--- src/rtl/trap_pkg.sv ---
// Shared types and constants for the machine-mode trap sequencer.
package trap_pkg;

  typedef enum logic [1:0] {
    IDLE,
    DRAIN,
    COMMIT,
    REDIRECT
  } state_t;

  typedef enum logic [1:0] {
    TVAL_ZERO,
    TVAL_PC,
    TVAL_ADDR
  } tval_sel_t;

  localparam logic [31:0] CAUSE_EBREAK = 32'd3;
  localparam logic [31:0] CAUSE_ECALL  = 32'd11;
  localparam logic [31:0] CAUSE_IMIS   = 32'd0;
  localparam logic [31:0] CAUSE_LMIS   = 32'd4;
  localparam logic [31:0] CAUSE_SMIS   = 32'd6;
  localparam logic [31:0] CAUSE_MEXT   = 32'h8000000B;

  localparam int unsigned EXC_EBREAK = 0;
  localparam int unsigned EXC_ECALL  = 1;
  localparam int unsigned EXC_IMIS   = 2;
  localparam int unsigned EXC_LMIS   = 3;
  localparam int unsigned EXC_SMIS   = 4;
  localparam int unsigned EXC_W      = 5;

  // Grant vector layout: mret, the five exception bits, then the interrupt.
  localparam int unsigned GNT_W    = 7;
  localparam int unsigned GNT_MRET = 0;
  localparam int unsigned GNT_EXC0 = 1;
  localparam int unsigned GNT_IRQ  = 6;

endpackage

--- src/rtl/trap_prio_enc.sv ---
// Fixed-priority request encoder: mret > ebreak > ecall > imis > lmis > smis > irq.
module trap_prio_enc
  import trap_pkg::*;
(
  input  logic             mret_req,
  input  logic [EXC_W-1:0] exc_valid,
  input  logic             irq_req,
  output logic [GNT_W-1:0] grant,
  output logic [31:0]      cause,
  output tval_sel_t        tval_sel
);

  always_comb begin
    grant    = '0;
    cause    = '0;
    tval_sel = TVAL_ZERO;
    if (mret_req) begin
      grant[GNT_MRET] = 1'b1;
    end else if (exc_valid[EXC_EBREAK]) begin
      grant[GNT_EXC0 + EXC_EBREAK] = 1'b1;
      cause = CAUSE_EBREAK;
    end else if (exc_valid[EXC_ECALL]) begin
      grant[GNT_EXC0 + EXC_ECALL] = 1'b1;
      cause = CAUSE_ECALL;
    end else if (exc_valid[EXC_IMIS]) begin
      grant[GNT_EXC0 + EXC_IMIS] = 1'b1;
      cause    = CAUSE_IMIS;
      tval_sel = TVAL_PC;
    end else if (exc_valid[EXC_LMIS]) begin
      grant[GNT_EXC0 + EXC_LMIS] = 1'b1;
      cause    = CAUSE_LMIS;
      tval_sel = TVAL_ADDR;
    end else if (exc_valid[EXC_SMIS]) begin
      grant[GNT_EXC0 + EXC_SMIS] = 1'b1;
      cause    = CAUSE_SMIS;
      tval_sel = TVAL_ADDR;
    end else if (irq_req) begin
      grant[GNT_IRQ] = 1'b1;
      cause = CAUSE_MEXT;
    end
  end

endmodule

--- src/rtl/trap_sequencer.sv ---
// Machine-mode trap entry/exit sequencer: stall, LSU drain, CSR commit, redirect.
// Optional: TRAP_VECTORED_EN enables vectored interrupt targets when mtvec_in[1:0]==2'b01.
module trap_sequencer
  import trap_pkg::*;
#(
  parameter int unsigned XLEN          = 32,
  parameter int unsigned DRAIN_TIMEOUT = 15,
  parameter int unsigned TMO_W         = 4
) (
  input  logic            clk,
  input  logic            rst,
  input  logic [4:0]      exc_valid,
  input  logic [XLEN-1:0] exc_pc,
  input  logic [XLEN-1:0] exc_tval,
  input  logic            irq_ext,
  input  logic            mie,
  input  logic            mret_req,
  input  logic [XLEN-1:0] pc_ex,
  input  logic [XLEN-1:0] mtvec_in,
  input  logic [XLEN-1:0] mepc_in,
  input  logic            lsu_busy,
  output logic            pipe_stall,
  output logic            pipe_flush,
  output logic            csr_we,
  output logic [XLEN-1:0] csr_mcause,
  output logic [XLEN-1:0] csr_mepc,
  output logic [XLEN-1:0] csr_mtval,
  output logic            mret_done,
  output logic            redirect_valid,
  output logic [XLEN-1:0] redirect_pc,
  output logic            drain_tmo
);

  state_t            state_q, state_d;
  logic [TMO_W-1:0]  cnt_q, cnt_d;
  logic              irq_d_q;
  logic              irq_pend_q, irq_pend_d;
  logic              is_mret_q, is_mret_d;
  logic              tmo_q, tmo_d;
  logic [XLEN-1:0]   mcause_q, mcause_d;
  logic [XLEN-1:0]   mepc_q, mepc_d;
  logic [XLEN-1:0]   mtval_q, mtval_d;

  logic [GNT_W-1:0]  grant;
  logic [31:0]       cause;
  tval_sel_t         tval_sel;
  logic              accept;
  logic [XLEN-1:0]   base;

  trap_prio_enc u_prio (
    .mret_req (mret_req),
    .exc_valid(exc_valid),
    .irq_req  (irq_pend_q & mie),
    .grant    (grant),
    .cause    (cause),
    .tval_sel (tval_sel)
  );

  assign accept = (state_q == IDLE) && !rst && (|grant);
  assign base   = mtvec_in & ~XLEN'(3);

  always_comb begin
    state_d        = state_q;
    cnt_d          = cnt_q;
    is_mret_d      = is_mret_q;
    tmo_d          = tmo_q;
    mcause_d       = mcause_q;
    mepc_d         = mepc_q;
    mtval_d        = mtval_q;
    irq_pend_d     = irq_pend_q | (irq_ext & ~irq_d_q);
    pipe_stall     = 1'b0;
    pipe_flush     = 1'b0;
    csr_we         = 1'b0;
    mret_done      = 1'b0;
    redirect_valid = 1'b0;
    redirect_pc    = '0;
    unique case (state_q)
      IDLE: begin
        if (accept) begin
          pipe_stall = 1'b1;
          pipe_flush = 1'b1;
          state_d    = DRAIN;
          cnt_d      = '0;
          is_mret_d  = grant[GNT_MRET];
          // Acceptance clears the pending flag even if a fresh edge arrives now.
          if (grant[GNT_IRQ]) irq_pend_d = 1'b0;
          if (!grant[GNT_MRET]) begin
            mcause_d = XLEN'(cause);
            mepc_d   = grant[GNT_IRQ] ? pc_ex : exc_pc;
            unique case (tval_sel)
              TVAL_PC:   mtval_d = exc_pc;
              TVAL_ADDR: mtval_d = exc_tval;
              default:   mtval_d = '0;
            endcase
          end
        end
      end
      DRAIN: begin
        pipe_stall = 1'b1;
        if (cnt_q != TMO_W'(DRAIN_TIMEOUT)) cnt_d = cnt_q + TMO_W'(1);
        if (is_mret_q || !lsu_busy) begin
          state_d = COMMIT;
        end else if (cnt_q == TMO_W'(DRAIN_TIMEOUT)) begin
          state_d = COMMIT;
          tmo_d   = 1'b1;
        end
      end
      COMMIT: begin
        pipe_stall = 1'b1;
        csr_we     = !is_mret_q;
        mret_done  = is_mret_q;
        state_d    = REDIRECT;
      end
      REDIRECT: begin
        redirect_valid = 1'b1;
        state_d        = IDLE;
        redirect_pc    = is_mret_q ? mepc_in : base;
`ifdef TRAP_VECTORED_EN
        if (!is_mret_q && mcause_q[XLEN-1] && (mtvec_in[1:0] == 2'b01))
          redirect_pc = base + (mcause_q << 2);
`endif
      end
      default: state_d = IDLE;
    endcase
    // Strobes are suppressed during reset so an aborted sequence never commits.
    if (rst) begin
      pipe_stall     = 1'b0;
      pipe_flush     = 1'b0;
      csr_we         = 1'b0;
      mret_done      = 1'b0;
      redirect_valid = 1'b0;
      redirect_pc    = '0;
    end
  end

  always_ff @(posedge clk) begin
    if (rst) begin
      state_q    <= IDLE;
      cnt_q      <= '0;
      irq_d_q    <= 1'b0;
      irq_pend_q <= 1'b0;
      is_mret_q  <= 1'b0;
      tmo_q      <= 1'b0;
      mcause_q   <= '0;
      mepc_q     <= '0;
      mtval_q    <= '0;
    end else begin
      state_q    <= state_d;
      cnt_q      <= cnt_d;
      irq_d_q    <= irq_ext;
      irq_pend_q <= irq_pend_d;
      is_mret_q  <= is_mret_d;
      tmo_q      <= tmo_d;
      mcause_q   <= mcause_d;
      mepc_q     <= mepc_d;
      mtval_q    <= mtval_d;
    end
  end

  assign csr_mcause = mcause_q;
  assign csr_mepc   = mepc_q;
  assign csr_mtval  = mtval_q;
  assign drain_tmo  = tmo_q;

endmodule

--- config.mk ---
export PLATFORM = ihp-sg13g2
export DESIGN_NAME = trap_sequencer
export DESIGN_NICKNAME = d
export VERILOG_FILES = /design/src/rtl/trap_pkg.sv /design/src/rtl/trap_prio_enc.sv /design/src/rtl/trap_sequencer.sv
export SDC_FILE = /design/constraint.sdc
export NUM_CORES = 1
export LEC_CHECK = 0
export BUFFER_PORTS_ARGS = -buffer_cell sg13g2_buf_4
export CAP_MARGIN = 20
export CORE_ASPECT_RATIO = 1.75
export CORE_MARGIN = 20
export CORE_UTILIZATION = 39
export DETAILED_ROUTE_END_ITERATION = 7
export PLACE_DENSITY = 0.75
export SETUP_SLACK_MARGIN = 0.15
export SLEW_MARGIN = 20
export SYNTH_ARGS = -nofsm -noshare
export SYNTH_HDL_FRONTEND = slang
export SYNTH_SLANG_ARGS = --single-unit
--- constraint.sdc ---
create_clock -name clk -period 1.1 [get_ports clk]
set_input_delay 0.22 -clock clk [delete_from_list [all_inputs] [get_ports clk]]
set_output_delay 0.22 -clock clk [all_outputs]
set_load 0.05 [all_outputs]
# Word-level counts from Yosys, hierarchy flattened
# Index checks and enable logic that the tools add are counted.
dict set report word_totals {
  regBits 106
  input_bits 171
}
dict set report classes {
  add_sub_neg 1
  eq_ne 10
  muxes 52
  n_bitwise 6
  reduce_logical 15
}
# op count
set op_table {}
lappend op_table {{$mux 32} 11}
lappend op_table {{$pmux 32 s2} 1}
lappend op_table {{$mux 1} 21}
lappend op_table {{$mux 2} 10}
lappend op_table {{$mux 4} 3}
lappend op_table {{$reduce_and 3->1} 3}
lappend op_table {{$pmux 2 s4} 1}
lappend op_table {{$pmux 4 s2} 1}
lappend op_table {{$reduce_or 7->1} 1}
lappend op_table {{$eq 2x2->1 const B} 3}
lappend op_table {{$mux 6} 1}
lappend op_table {{$mux 5} 1}
lappend op_table {{$add 4x1->4 const B} 1}
lappend op_table {{$eq 2x1->1 const B} 2}
lappend op_table {{$eq 4x4->1 const B} 1}
lappend op_table {{$ne 2x2->1 const B} 2}
lappend op_table {{$ne 4x4->1 const B} 1}
lappend op_table {{$reduce_and 2->1} 2}
lappend op_table {{$logic_not 1->1} 3}
lappend op_table {{$mux 3} 1}
lappend op_table {{$ne 3x3->1 const B} 1}
lappend op_table {{$not 1->1} 3}
lappend op_table {{$and 1x1->1} 2}
lappend op_table {{$logic_and 1x1->1} 2}
lappend op_table {{other kinds (6)} 6}

# Longest topological paths before layout
# Gate-level depths: netlist (run 1).
dict set report depth {
  word_depth 13
  ltp_mapped 8
  ltp_nobuf 5
}

# By module
# From an unflattened synthesis (run 1), not the netlist that was laid out.
dict set report unflattened {
  cells_unflattened 695
  hier_area_um2 10819.3
}
# module n_inst cells_per_inst area_per_inst_um2
set modules_own_cells {}
lappend modules_own_cells {trap_sequencer 1 643 10398.3}
lappend modules_own_cells {trap_prio_enc 1 52 420.9}

# Worst setup path after synthesis (run 1)
# No wires, ideal clock.
dict set report synth_path {
  kind {register to output}
  startpoint {register is_mret_q}
  endpoint {output port mret_done}
  t_arrival_ns 1.027
  setup_slack_ns -0.147
  stages_incl_launch_ff 5
  path_buffers 2
  cell_sequence {dfrbpq_1 > buf_1 > inv_1 > buf_1 > nor3_1}
}
dict set report synth_via {
  elab_chain_len 2
}
# element line_no
set synth_lines {}
lappend synth_lines {{start: declaration} trap_sequencer.sv:38} ;# logic is_mret_q, is_mret_d;
lappend synth_lines {{start signal: assignment} trap_sequencer.sv:152} ;# is_mret_q <= is_mret_d;
lappend synth_lines {{$mux 1} trap_sequencer.sv:77} ;# unique case (state_q)
lappend synth_lines {{$mux 1} trap_sequencer.sv:126} ;# if (rst) begin
lappend synth_lines {{end: declaration} trap_sequencer.sv:28} ;# output logic mret_done,
# No other way between the ends.

# Worst setup path in the final report (run 1)
dict set report layout_path {
  startpoint {register state_q[0]}
  endpoint {output port redirect_pc[16]}
}
dict set report layout_via {
  elab_chain_len 3
}
# element line_no
set layout_lines {}
lappend layout_lines {{start: declaration} trap_sequencer.sv:34} ;# state_t state_q, state_d;
lappend layout_lines {{start signal: assignment} trap_sequencer.sv:148} ;# state_q <= state_d;
lappend layout_lines {{$eq 2x2->1} trap_sequencer.sv:77}
lappend layout_lines {{$mux 32} trap_sequencer.sv:77}
lappend layout_lines {{$mux 32} trap_sequencer.sv:126}
lappend layout_lines {{end: declaration} trap_sequencer.sv:30} ;# output logic [XLEN-1:0] redirect_pc,
# No other way between the ends.

==> results of run 1 <==
-- cells by family (layout without fill, tap and decap cells) --
| logic type | Yosys count | after routing | synth area share, % |
|---|---|---|---|
| other | 2 | 106 | 0.164 |
| AO/OA/AOI/OAI | 174 | 174 | 20.5 |
| AND/OR/NAND/NOR | 174 | 174 | 15.9 |
| flip-flops | 79 | 79 | 43.8 |
| buffers and inverters | 83 | 435 | 12.9 |
| multiplexers | 33 | 33 | 6.78 |
-- power groups by stage --
stage          sequential, mW  combinational (mW)  clock, mW
2_1_floorplan            4.56               0.737          0
3_3_place_gp             4.27                1.73          0
3_5_place_dp             4.28                1.76          0
4_1_cts                  4.25                1.89       3.14
5_1_grt                  4.26                2.17       3.26
6_report                 4.25                2.06       3.10
-- timing repair --
action,in CTS,in global routing
setup buffers,17,14
gates resized for setup,83,41
endpoints found under the setup margin,109,113
hold buffers,0,0
pin swaps,16,17
-- cell usage after synthesis (all sizes together) (2+ instances only) --
master,count,share of area [%]
a22oi,33,4.1
nor2b,3,0.35
o21ai,66,6.8
nor4,2,0.37
and3,2,0.29
nand2b,5,0.64
a21oi,73,9.3
or2,2,0.21
nand3,4,0.41
nor2,73,6.0
a221oi,2,0.33
mux2,33,6.8
dfrbpq,79,44
nor3,8,1.1
nand2,65,5.3
and2,6,0.62
buf,75,12
inv,8,0.51
-- state kept, by name (all words and copies together), names as in the netlist --
name / cells
csr_mcause: 5
csr_mtval: 32
csr_mepc: 32
irq_pend_q: 1
cnt_q: 4
state_q: 2
drain_tmo: 1
irq_d_q: 1
is_mret_q: 1
-- cells in the final DEF, fill, tap and decap left out, types with 6 or more instances in the layout --
master and count:
a21oi_1 8, a21oi_2 65, a22oi_1 33, and2_1 6, buf_1 53, buf_16 32
buf_2 24, buf_4 247, buf_8 70, dfrbpq_1 77, inv_1 7, mux2_1 33
nand2_1 64, nor2_1 69, nor3_2 7, o21ai_1 66, tiehi 79, tielo 27
-- path summary, 6_finish.rpt --
kind / from / to / slack, ns / cells past startpoint
max: state_q[0] / redirect_pc[16] / -0.28 / 6
min: irq_ext / irq_d_q / 0.08 / 2
max reg2reg: irq_pend_q / csr_mtval[9] / -0.25 / 12
min reg2reg: csr_mcause[2] / csr_mcause[2] / 0.31 / 2
-- layer usage --
metal	routed length (um)	track usage, %
Metal5	0	0
Metal4	729	0.625
Metal3	13300	16.4
Metal2	16300	27.4
-- final cells by class --
| class | count | area (um^2) |
|---|---|---|
| sequential | 79 | 3870 |
| fill | 944 | 5770 |
| timing repair buffer | 409 | 6540 |
| inverter | 8 | 61.7 |
| tie | 106 | 769 |
| multi-input combinational | 381 | 4070 |
| clock inverter | 1 | 5.44 |
| clock buffer | 17 | 749 |
-- through the flow --
stage               power, mW  instance area, um^2  worst slack, ns
floorplan                5.30                 9890          -0.0514
global placement         6.00                14000           -0.204
detailed placement       6.04                14000           -0.232
CTS                      9.28                15500           -0.281
global route             9.69                16100           -0.355
finish                   9.41                16100           -0.275
==> summary.md, run 1 <==
| Metric | Value |
|---|---|
| Critical path endpoint category | output port |
| Failing checks | max-fanout violations, negative setup slack |
| DP HPWL | 25.4 mm |
| Setup violations, final | 110 |
| Clock latency on the worst-skew pair | around 0.30 ns |
| MaxCap Viol Count | 0 |
| Sequential fraction of the synthesis area | 43.8% |
| First-pass GRT wire length | roughly 43 mm |
| Yosys cell types | 34 |
| Logic pwr share | between 20% and 30% |
| Boundary Pins | 305 |
| DRC viols | 0 |
| Mapped cell area | 0.00883 mm^2 |
| Total track usage | 10.8% |
| RSZ-0062 raised after global routing | true |
| Clk pin slew, worst setup/hold paths | roughly 0.03 ns |
| GRT overflow | 0 |
| Clock buffer depth | 2 |
| Routed Antenna Nets | 0 |
| Slowest cell on crit path | dfrbpq_2 |
| Core area | roughly 0.022 mm^2 |
| P per Cell Area | 586 mW/mm^2 |
| Routed WL | 30.4 mm |
| NetSw | 2.08 mW |
| Internal Power | 7.34 mW |
| Placed Cells | 952 |
| Initial Utilization | 40.5% |
| Crit-path max FO | 7 |
| Slew @ Worst Pin | roughly 0.23 ns |
| Critical-path cell list | buf_2 -> nand3_1 -> buf_8 -> buf_8 -> a21oi_2 -> buf_8 |
| Placer Congestion | 0.649 |
| Reg power frac | a little under half |
| YS warnings | 1 |
| Clock power share | ~33% |
| Via/cell ratio | 5.34 |
| Fmax | 727 MHz |
| VDD IR max | 6620 uV |
| Yosys reg bits | 79 |
| Leak | around 550 nW |
| Critical Path AT | 1.16 ns |
| CP top delay family | buffers and inverters |
| # diodes | 0 |
| Share of layout cells above drive strength 1 | 46.3% |
| Root buffer cell | buf_8 |
| Outcome | finished, violations left |
| Fin crit share | 125% |
| WHS | 0.0845 ns |
| Mapped Cells | 545 |
| Minimum clock period | 1.38 ns |
| Max-fanout violation count | 1 |
| Hold crit path type | in -> reg |
| Initial drt markers | 402 |
| Final core area utilization | 73.6% |
| WS Path Type | reg -> out |
| Initial antenna violation count | 0 |
| FP Rows | just over 50 |
| CTS H-Tree Depth | 4 |
| Largest net degree at the start of global routing | 17 |
| Wire length per cell | 30.4 um |
| IO Port Bufs | 275 |
| Pre-antenna DRT Iters | 4 |
| Switching Share | 22.1% |
| Max-slew headroom | 90.9% |
| Die ar. | 0.0368 mm^2 |
| Worst EP required | 0.88 ns |
| Critical Path Source Type | flop |
| Clk sinks | between 70 and 80 |
| Number of global-route vias before repair | 5361 |
| Die span in x | 154 um |
| Final Hold Viols | 0 |
| Setup Skew | 0.00681 ns |
| Fin worst setup slack | -0.275 ns |
| Synth Flop Type | dfrbpq_1 |
| Final Max Slew Viols | 0 |
| CTS tree | done |
| Non-filler cells, final | 1001 |
| Synth Area per Inst | between 15 and 20 um^2 |
| Total CTS buffers | 17 |
| Final setup TNS | -21.64 ns |
| Fin nets | ~1200 |
| Die height | ~240 um |
| WP buf/inv | 4 |
| P&R area growth vs syn | 81.9% |
| Tap Cells | 0 |
| Via count | 5343 |
| Crit path largest cell delay | approximately 0.19 ns |
| CP most frequent cell | buf_8 |
Power figures use the tool's default switching activity.
==> run 2, diff against run 1 <==
- CORE_MARGIN: 20 -> not set
- CTS_CLUSTER_SIZE: not set -> 6
==> run 2 against run 1 <==
Against the previous run:
- the flow still finishes with violations (max-fanout violations, negative setup slack)
- power about the same
- first-iteration DRC count decreased by 9.5%
- worst hold slack improved by 0.00091 ns
- cell count increased by 1.7%
- final area increased by 1.3%
- sequential share of layout area decreased by 0.31 points
- worst setup slack improved by 0.0081 ns
- count of clock-buffer cells in the layout unchanged
- critical path depth increased by 6
- maximum frequency increased by 0.60%
- non-clock buffer count increased by 17
- largest cell class unchanged
==> summary.md, run 2 (synthesized netlist as in run 1, its figures left out) <==
| Metric | Value |
|---|---|
| Fin nets | approximately 1200 |
| Fillers | between 900 and 1000 |
| VDD IR max | 13000 uV |
| FP Rows | 52 |
| Max-slew headroom | 91.9% |
| Worst EP required | 1.27 ns |
| Placed Area | 0.0141 mm^2 |
| Non-filler cells, final | 1018 |
| Setup violations, final | 102 |
| Most frequent cells in the layout | 239 x buf_4, 79 x tiehi, 78 x dfrbpq_1 |
| Initial Utilization | 39.7% |
| Most common cell after layout, fill and taps aside | buf_4 |
| CTS tree | done |
| GRT overflow | 0 |
| Final Max Slew Viols | 0 |
| Initial drt markers | around 360 |
| Total CTS buffers | 17 |
| Placed Cells | ~960 |
| Clock buffer depth | 2 |
| Fin worst setup slack | -0.267 ns |
| Total track usage | 11.1% |
| Place WS | -0.232 ns |
| Hold crit path type | in -> reg |
| Die ar. | 0.0348 mm^2 |
| IO Port Bufs | 275 |
| Clock latency on the worst-skew pair | 0.30 ns |
| Root buffer cell | buf_8 |
| Number of global-route vias before repair | 5495 |
| Outcome | finished, violations left |
| First-pass GRT wire length | 42.3 mm |
| Failing checks | max-fanout violations, negative setup slack |
| Final Hold Viols | 0 |
| Boundary Pins | 305 |
| Critical Path AT | 1.54 ns |
| P&R area growth vs syn | 84.2% |
| Post-CTS Hold Fix Bufs | 0 |
| Crit-path max FO | 8 |
| Tap Cells | 0 |
| RSZ-0062 raised after global routing | true |
| Clk sinks | 79 |
| MaxCap Viol Count | 0 |
| Minimum clock period | 1.37 ns |
| Routed Antenna Nets | 0 |
| Slew @ Worst Pin | 0.203 ns |
| Clk pin slew, worst setup/hold paths | 0.03 ns |
| Setup Skew | approximately 0.0083 ns |
| # diodes | 0 |
| DRC viols | 0 |
| Fin area | ~0.016 mm^2 |
| Critical Path Source Type | flop |
| Placer Congestion | 0.579 |
| Fmax | 731 MHz |
| Via count | 5485 |
| Wire length per cell | 29.6 um |
| Share of layout cells above drive strength 1 | 45.8% |
| Initial antenna violation count | 0 |
| Critical path endpoint category | flop |
| Via/cell ratio | 5.39 |
| Pre-antenna DRT Iters | 4 |
| Die height | roughly 230 um |
| CTS H-Tree Depth | 4 |
| Core area | between 0.02 and 0.025 mm^2 |
| Leak | 578 nW |
| P per Cell Area | 578 mW/mm^2 |
| Total power | 9.40 mW |
| Routed WL | 30.1 mm |
| Die span in x | roughly 150 um |
| DP HPWL | 24.4 mm |
| Largest net degree at the start of global routing | 17 |
| Fin crit share | 124% |
| Max-fanout violation count | 1 |
| WS Path Type | reg -> reg |
## run 2: cell count changes in the layout (fill, tap and decap cells not counted), moves of 3 or more
cell	previous run	this run
buf_4	247	239
buf_1	53	66
buf_2	24	33
buf_16	32	35
## run 2: timing repair
item,in CTS,in global routing
cloned,0,0
endpoints found under the setup margin,112,113
resized for setup,97,30
pin swaps,13,15
setup buffers,23,18
## run 2: worst max-delay path, stage by stage, from the launching register on
cell and delay, ns:
dfrbpq_1 0.18, and2_1 0.10, nand3b_1 0.09, buf_1 0.08, buf_1 0.07, buf_1 0.07, buf_2 0.08, nor2b_2 0.14
buf_8 0.11, buf_16 0.08, buf_16 0.07, o21ai_1 0.08, a21oi_2 0.08
## run 2: metrics by stage
stage / util (%) / hold WS [ns] / TNS (ns)
3_3_place_gp: 63.2 / 0.274 / -11.11
4_1_cts: 71.0 / 0.0708 / -17.28
2_1_floorplan: - / 0.263 / -0.0514
5_1_grt: 73.1 / 0.0673 / -32.12
3_5_place_dp: 63.2 / 0.292 / -13.69
6_report: 73.1 / 0.0854 / -23.24
## run 2: layout make-up
type                    count  area [um^2]  area share, %
clock buffers              17          749           4.61
repair buffers            426         6740           41.4
tie cells                 106          769           4.73
multi-input cells         381         4070           25.0
flip-flops and latches     79         3870           23.8
clock inverters             1         5.44         0.0335
inverters                   8         68.9          0.424
## run 2: path summary, 6_finish.rpt
kind | startpoint | end | cells past startpoint | slack [ns]
setup / recovery | irq_pend_q | csr_mtval[6] | 12 | -0.27
hold / removal | irq_ext | irq_d_q | 2 | 0.09
setup reg to reg | irq_pend_q | csr_mtval[6] | 12 | -0.27
hold reg to reg | cnt_q[3] | cnt_q[3] | 2 | 0.30
## run 2: layer usage
metal	track usage, %	vias to the layer above	share of wire (%)	routed length [um]
Metal1	-	2761	-	-
Metal2	29.8	2552	54	16300
Metal3	15.9	172	42	12700
Metal4	0.194	0	3.8	1150
Metal5	0	-	0	0
## run 2: power breakdown
part           switching, mW  total (mW)  internal (mW)
combinational           1.07        2.07          0.999
clock                  0.916        3.09           2.18
sequential            0.0835        4.24           4.16
total                   2.07        9.40           7.34
==> run 3, diff against run 2 <==
- ABC_AREA: not set -> 1
- PLACE_DENSITY: 0.75 -> 0.73
==> run 3 against run 2 <==
Against the previous run:
- sequential power rose by 2%
- clock skew shrank 0.0044 ns
- critical path type is now reg -> out
- final area up 15%
- register-to-register slack better by 0.05 ns
- routed wire length up 4.0%
- die area up 7.4%
- area after synthesis increased by 9.2%
- highest routed layer unchanged
- via count up 12%
- largest cell class unchanged
- largest power group unchanged
- utilization increased by 4.2 points
- count of clock-buffer cells in the layout did not move
- the run still ends with max-fanout violations, negative setup slack unresolved
==> summary.md, run 3 <==
| Metric | Value |
|---|---|
| Metal3 usage | 16.5% |
| Most frequent cells in the layout | 247 x buf_4, 148 x nand2_2, 124 x nand2_1 |
| Max-fanout violation count | 1 |
| Register-to-register setup slack | -0.22 ns |
| Critical Path AT | 1.16 ns |
| WHS | 0.0989 ns |
| NetSw | 2.53 mW |
| Clk sinks | 79 |
| Leading area contributor after synthesis | dfrbpq_1 |
| Setup Skew | just under 0.004 ns |
| Hold crit path type | in -> reg |
| Yosys cell types | 22 |
| Fin worst setup slack | -0.280 ns |
| Failing checks | max-fanout violations, negative setup slack |
| Core area | between 0.02 and 0.025 mm^2 |
| Hold depth | 2 |
| Slowest cell on crit path | dfrbpq_1 |
| Sequential fraction of the synthesis area | 40.1% |
| YS warnings | 1 |
| Mapped cell area | between 0.009 and 0.01 mm^2 |
| Commonest cells in the synthesized netlist | 272 x nand2_1, 115 x inv_1, 109 x nor2_1 |
| Die height | 243 um |
| Fillers | 1007 |
| Critical path depth | 7 |
| Slew @ Worst Pin | 0.248 ns |
| Critical path endpoint category | output port |
| Placed Cells | 1251 |
| RSZ-0062 raised after global routing | true |
| Clock power share | 30.5% |
| Routing usage on Metal2 | 26.8% |
| Place WS | -0.246 ns |
| Tap Cells | 0 |
| GRT overflow | 0 |
| Placed Area | 0.0155 mm^2 |
| Outcome | finished, violations left |
| Internal Power | 7.79 mW |
| Leak | 565 nW |
| GRT Max-Usage Layer | Metal2 |
| Logic pwr share | 27.7% |
| Fin nets | approximately 1500 |
| Fin area | 0.0187 mm^2 |
| Setup violations, final | between 100 and 150 |
| Fmax | between 700 and 800 MHz |
| Clock buffer depth | 2 |
| Switching Share | 24.5% |
| Die ar. | ~0.037 mm^2 |
| Routed WL | 31.3 mm |
| Post-CTS Hold Fix Bufs | 0 |
| Crit-path max FO | 7 |
| Clk pin slew, worst setup/hold paths | 0.03 ns |
| Final setup TNS | -17.54 ns |
| Total track usage | 10.6% |
| Share of layout cells above drive strength 1 | 49.9% |
| Most common cell in the netlist | nand2_1 |
| Synth Area per Inst | 11.7 um^2 |
| # diodes | 0 |
| Reg power frac | a little over two fifths |
| Clock latency on the worst-skew pair | slightly below 0.3 ns |
| DP HPWL | 23.9 mm |
| IO Port Bufs | 275 |
| Placer Congestion | 0.657 |
| Yosys reg bits | 79 |
| Fin crit share | 125% |
| Die span in x | 154 um |
| VDD IR max | 18700 uV |
| Minimum clock period | 1.38 ns |
| Metal4 Track Usage GR | 0.305% |
| CTS tree | done |
| Top cell type's share of synthesized area | 40.1% |
| Total CTS buffers | 17 |
| Critical Path Source Type | flop |
| Final Hold Viols | 0 |
| P&R area growth vs syn | 93.8% |
| Initial antenna violation count | 0 |
| Final core area utilization | between 70% and 80% |
| Max-slew headroom | 90.1% |
| Number of global-route vias before repair | 6291 |
| CP top delay family | buffers and inverters |
| Crit path largest cell delay | ~0.18 ns |
| Pre-antenna DRT Iters | 4 |
| FF-to-FF path depth | 14 |
| CP most frequent cell | buf_8 |
| Most common cell after layout, fill and taps aside | buf_4 |
| Total power | 10.3 mW |
| Routed Antenna Nets | 0 |
| P per Cell Area | 552 mW/mm^2 |
| Root buffer cell | buf_8 |
| FP Rows | 54 |
| Non-filler cells, final | between 1000 and 1500 |
| Critical-path cell list | buf_2 -> inv_2 -> nor3_2 -> inv_4 -> buf_8 -> a21oi_2 -> buf_8 |
| Largest net degree at the start of global routing | 17 |
| Final Max Slew Viols | 0 |
| MaxCap Viol Count | 0 |
| Synth Flop Type | dfrbpq_1 |
| Wire length per cell | 23.8 um |
| Via count | 6168 |
| CTS H-Tree Depth | 4 |
| Boundary Pins | 305 |
| Initial Utilization | approximately 40% |
| Top post-synthesis cells by area | dfrbpq_1 40%, nand2_1 20%, nor2_1 8.2% |
| Worst EP required | 0.88 ns |
| Mapped Cells | 824 |
| Initial drt markers | between 200 and 300 |
| WS Path Type | reg -> out |
| DRC viols | 0 |
| WP buf/inv | 5 |
| Via/cell ratio | 4.69 |
| First-pass GRT wire length | ~44 mm |
[run 3: layout make-up]
type	instances	area (um^2)	share of cell area, %
multi-input cells	554	5410	28.9
flip-flops and latches	79	3880	20.7
clock inverters	1	5.44	0.0291
tie cells	106	769	4.11
inverters	115	659	3.52
clock buffers	17	749	4.01
repair buffers	444	7240	38.7
[run 3: kinds of logic after synthesis]
group / count (synthesis) / synth area share (%)
AND/OR/NAND/NOR: 448 / 35.3
buffers and inverters: 189 / 14.5
AO/OA/AOI/OAI: 106 / 9.98
flip-flops: 79 / 40.1
other: 2 / 0.150
[run 3: final timing paths]
kind	startpoint	endpoint
setup / recovery	state_q[1]	redirect_pc[30]
hold / removal	irq_ext	irq_d_q
setup reg to reg	state_q[1]	state_q[1]
hold reg to reg	drain_tmo	drain_tmo
[run 3: worst register-to-register path, stage by stage (launching register included)]
cell and delay [ns]:
dfrbpq_1 0.18, buf_2 0.08, inv_2 0.04, nor2_1 0.13, nor2_1 0.07, nor2_1 0.08
buf_1 0.08, buf_1 0.07, buf_1 0.07, buf_1 0.08, buf_1 0.07, buf_1 0.06
buf_1 0.06, buf_1 0.06, and2_1 0.08
[run 3: metal layers]
layer | vias to the layer above | part of all wire [%] | wire length, um
Metal1 | 3388 | - | -
Metal2 | 2703 | 55 | 17200
Metal3 | 77 | 43 | 13400
Metal4 | 0 | 2.3 | 732
Metal5 | - | 0 | 0
[run 3: power groups by stage]
| stage | clock, mW | combinational, mW | sequential (mW) |
|---|---|---|---|
| finish | 3.15 | 2.86 | 4.31 |
| global placement | 0 | 2.17 | 4.33 |
| global route | 3.33 | 3.04 | 4.33 |
| CTS | 3.19 | 2.40 | 4.31 |
| detailed placement | 0 | 2.19 | 4.34 |
| floorplan | 0 | 0.907 | 4.67 |
[run 3: timing repair]
action | in CTS | in global routing
endpoints found under the setup margin | 114 | 115
endpoints found under the hold margin | 0 | 0
gates resized for setup | 102 | 205
setup buffers | 32 | 15
pin swaps | 15 | 41
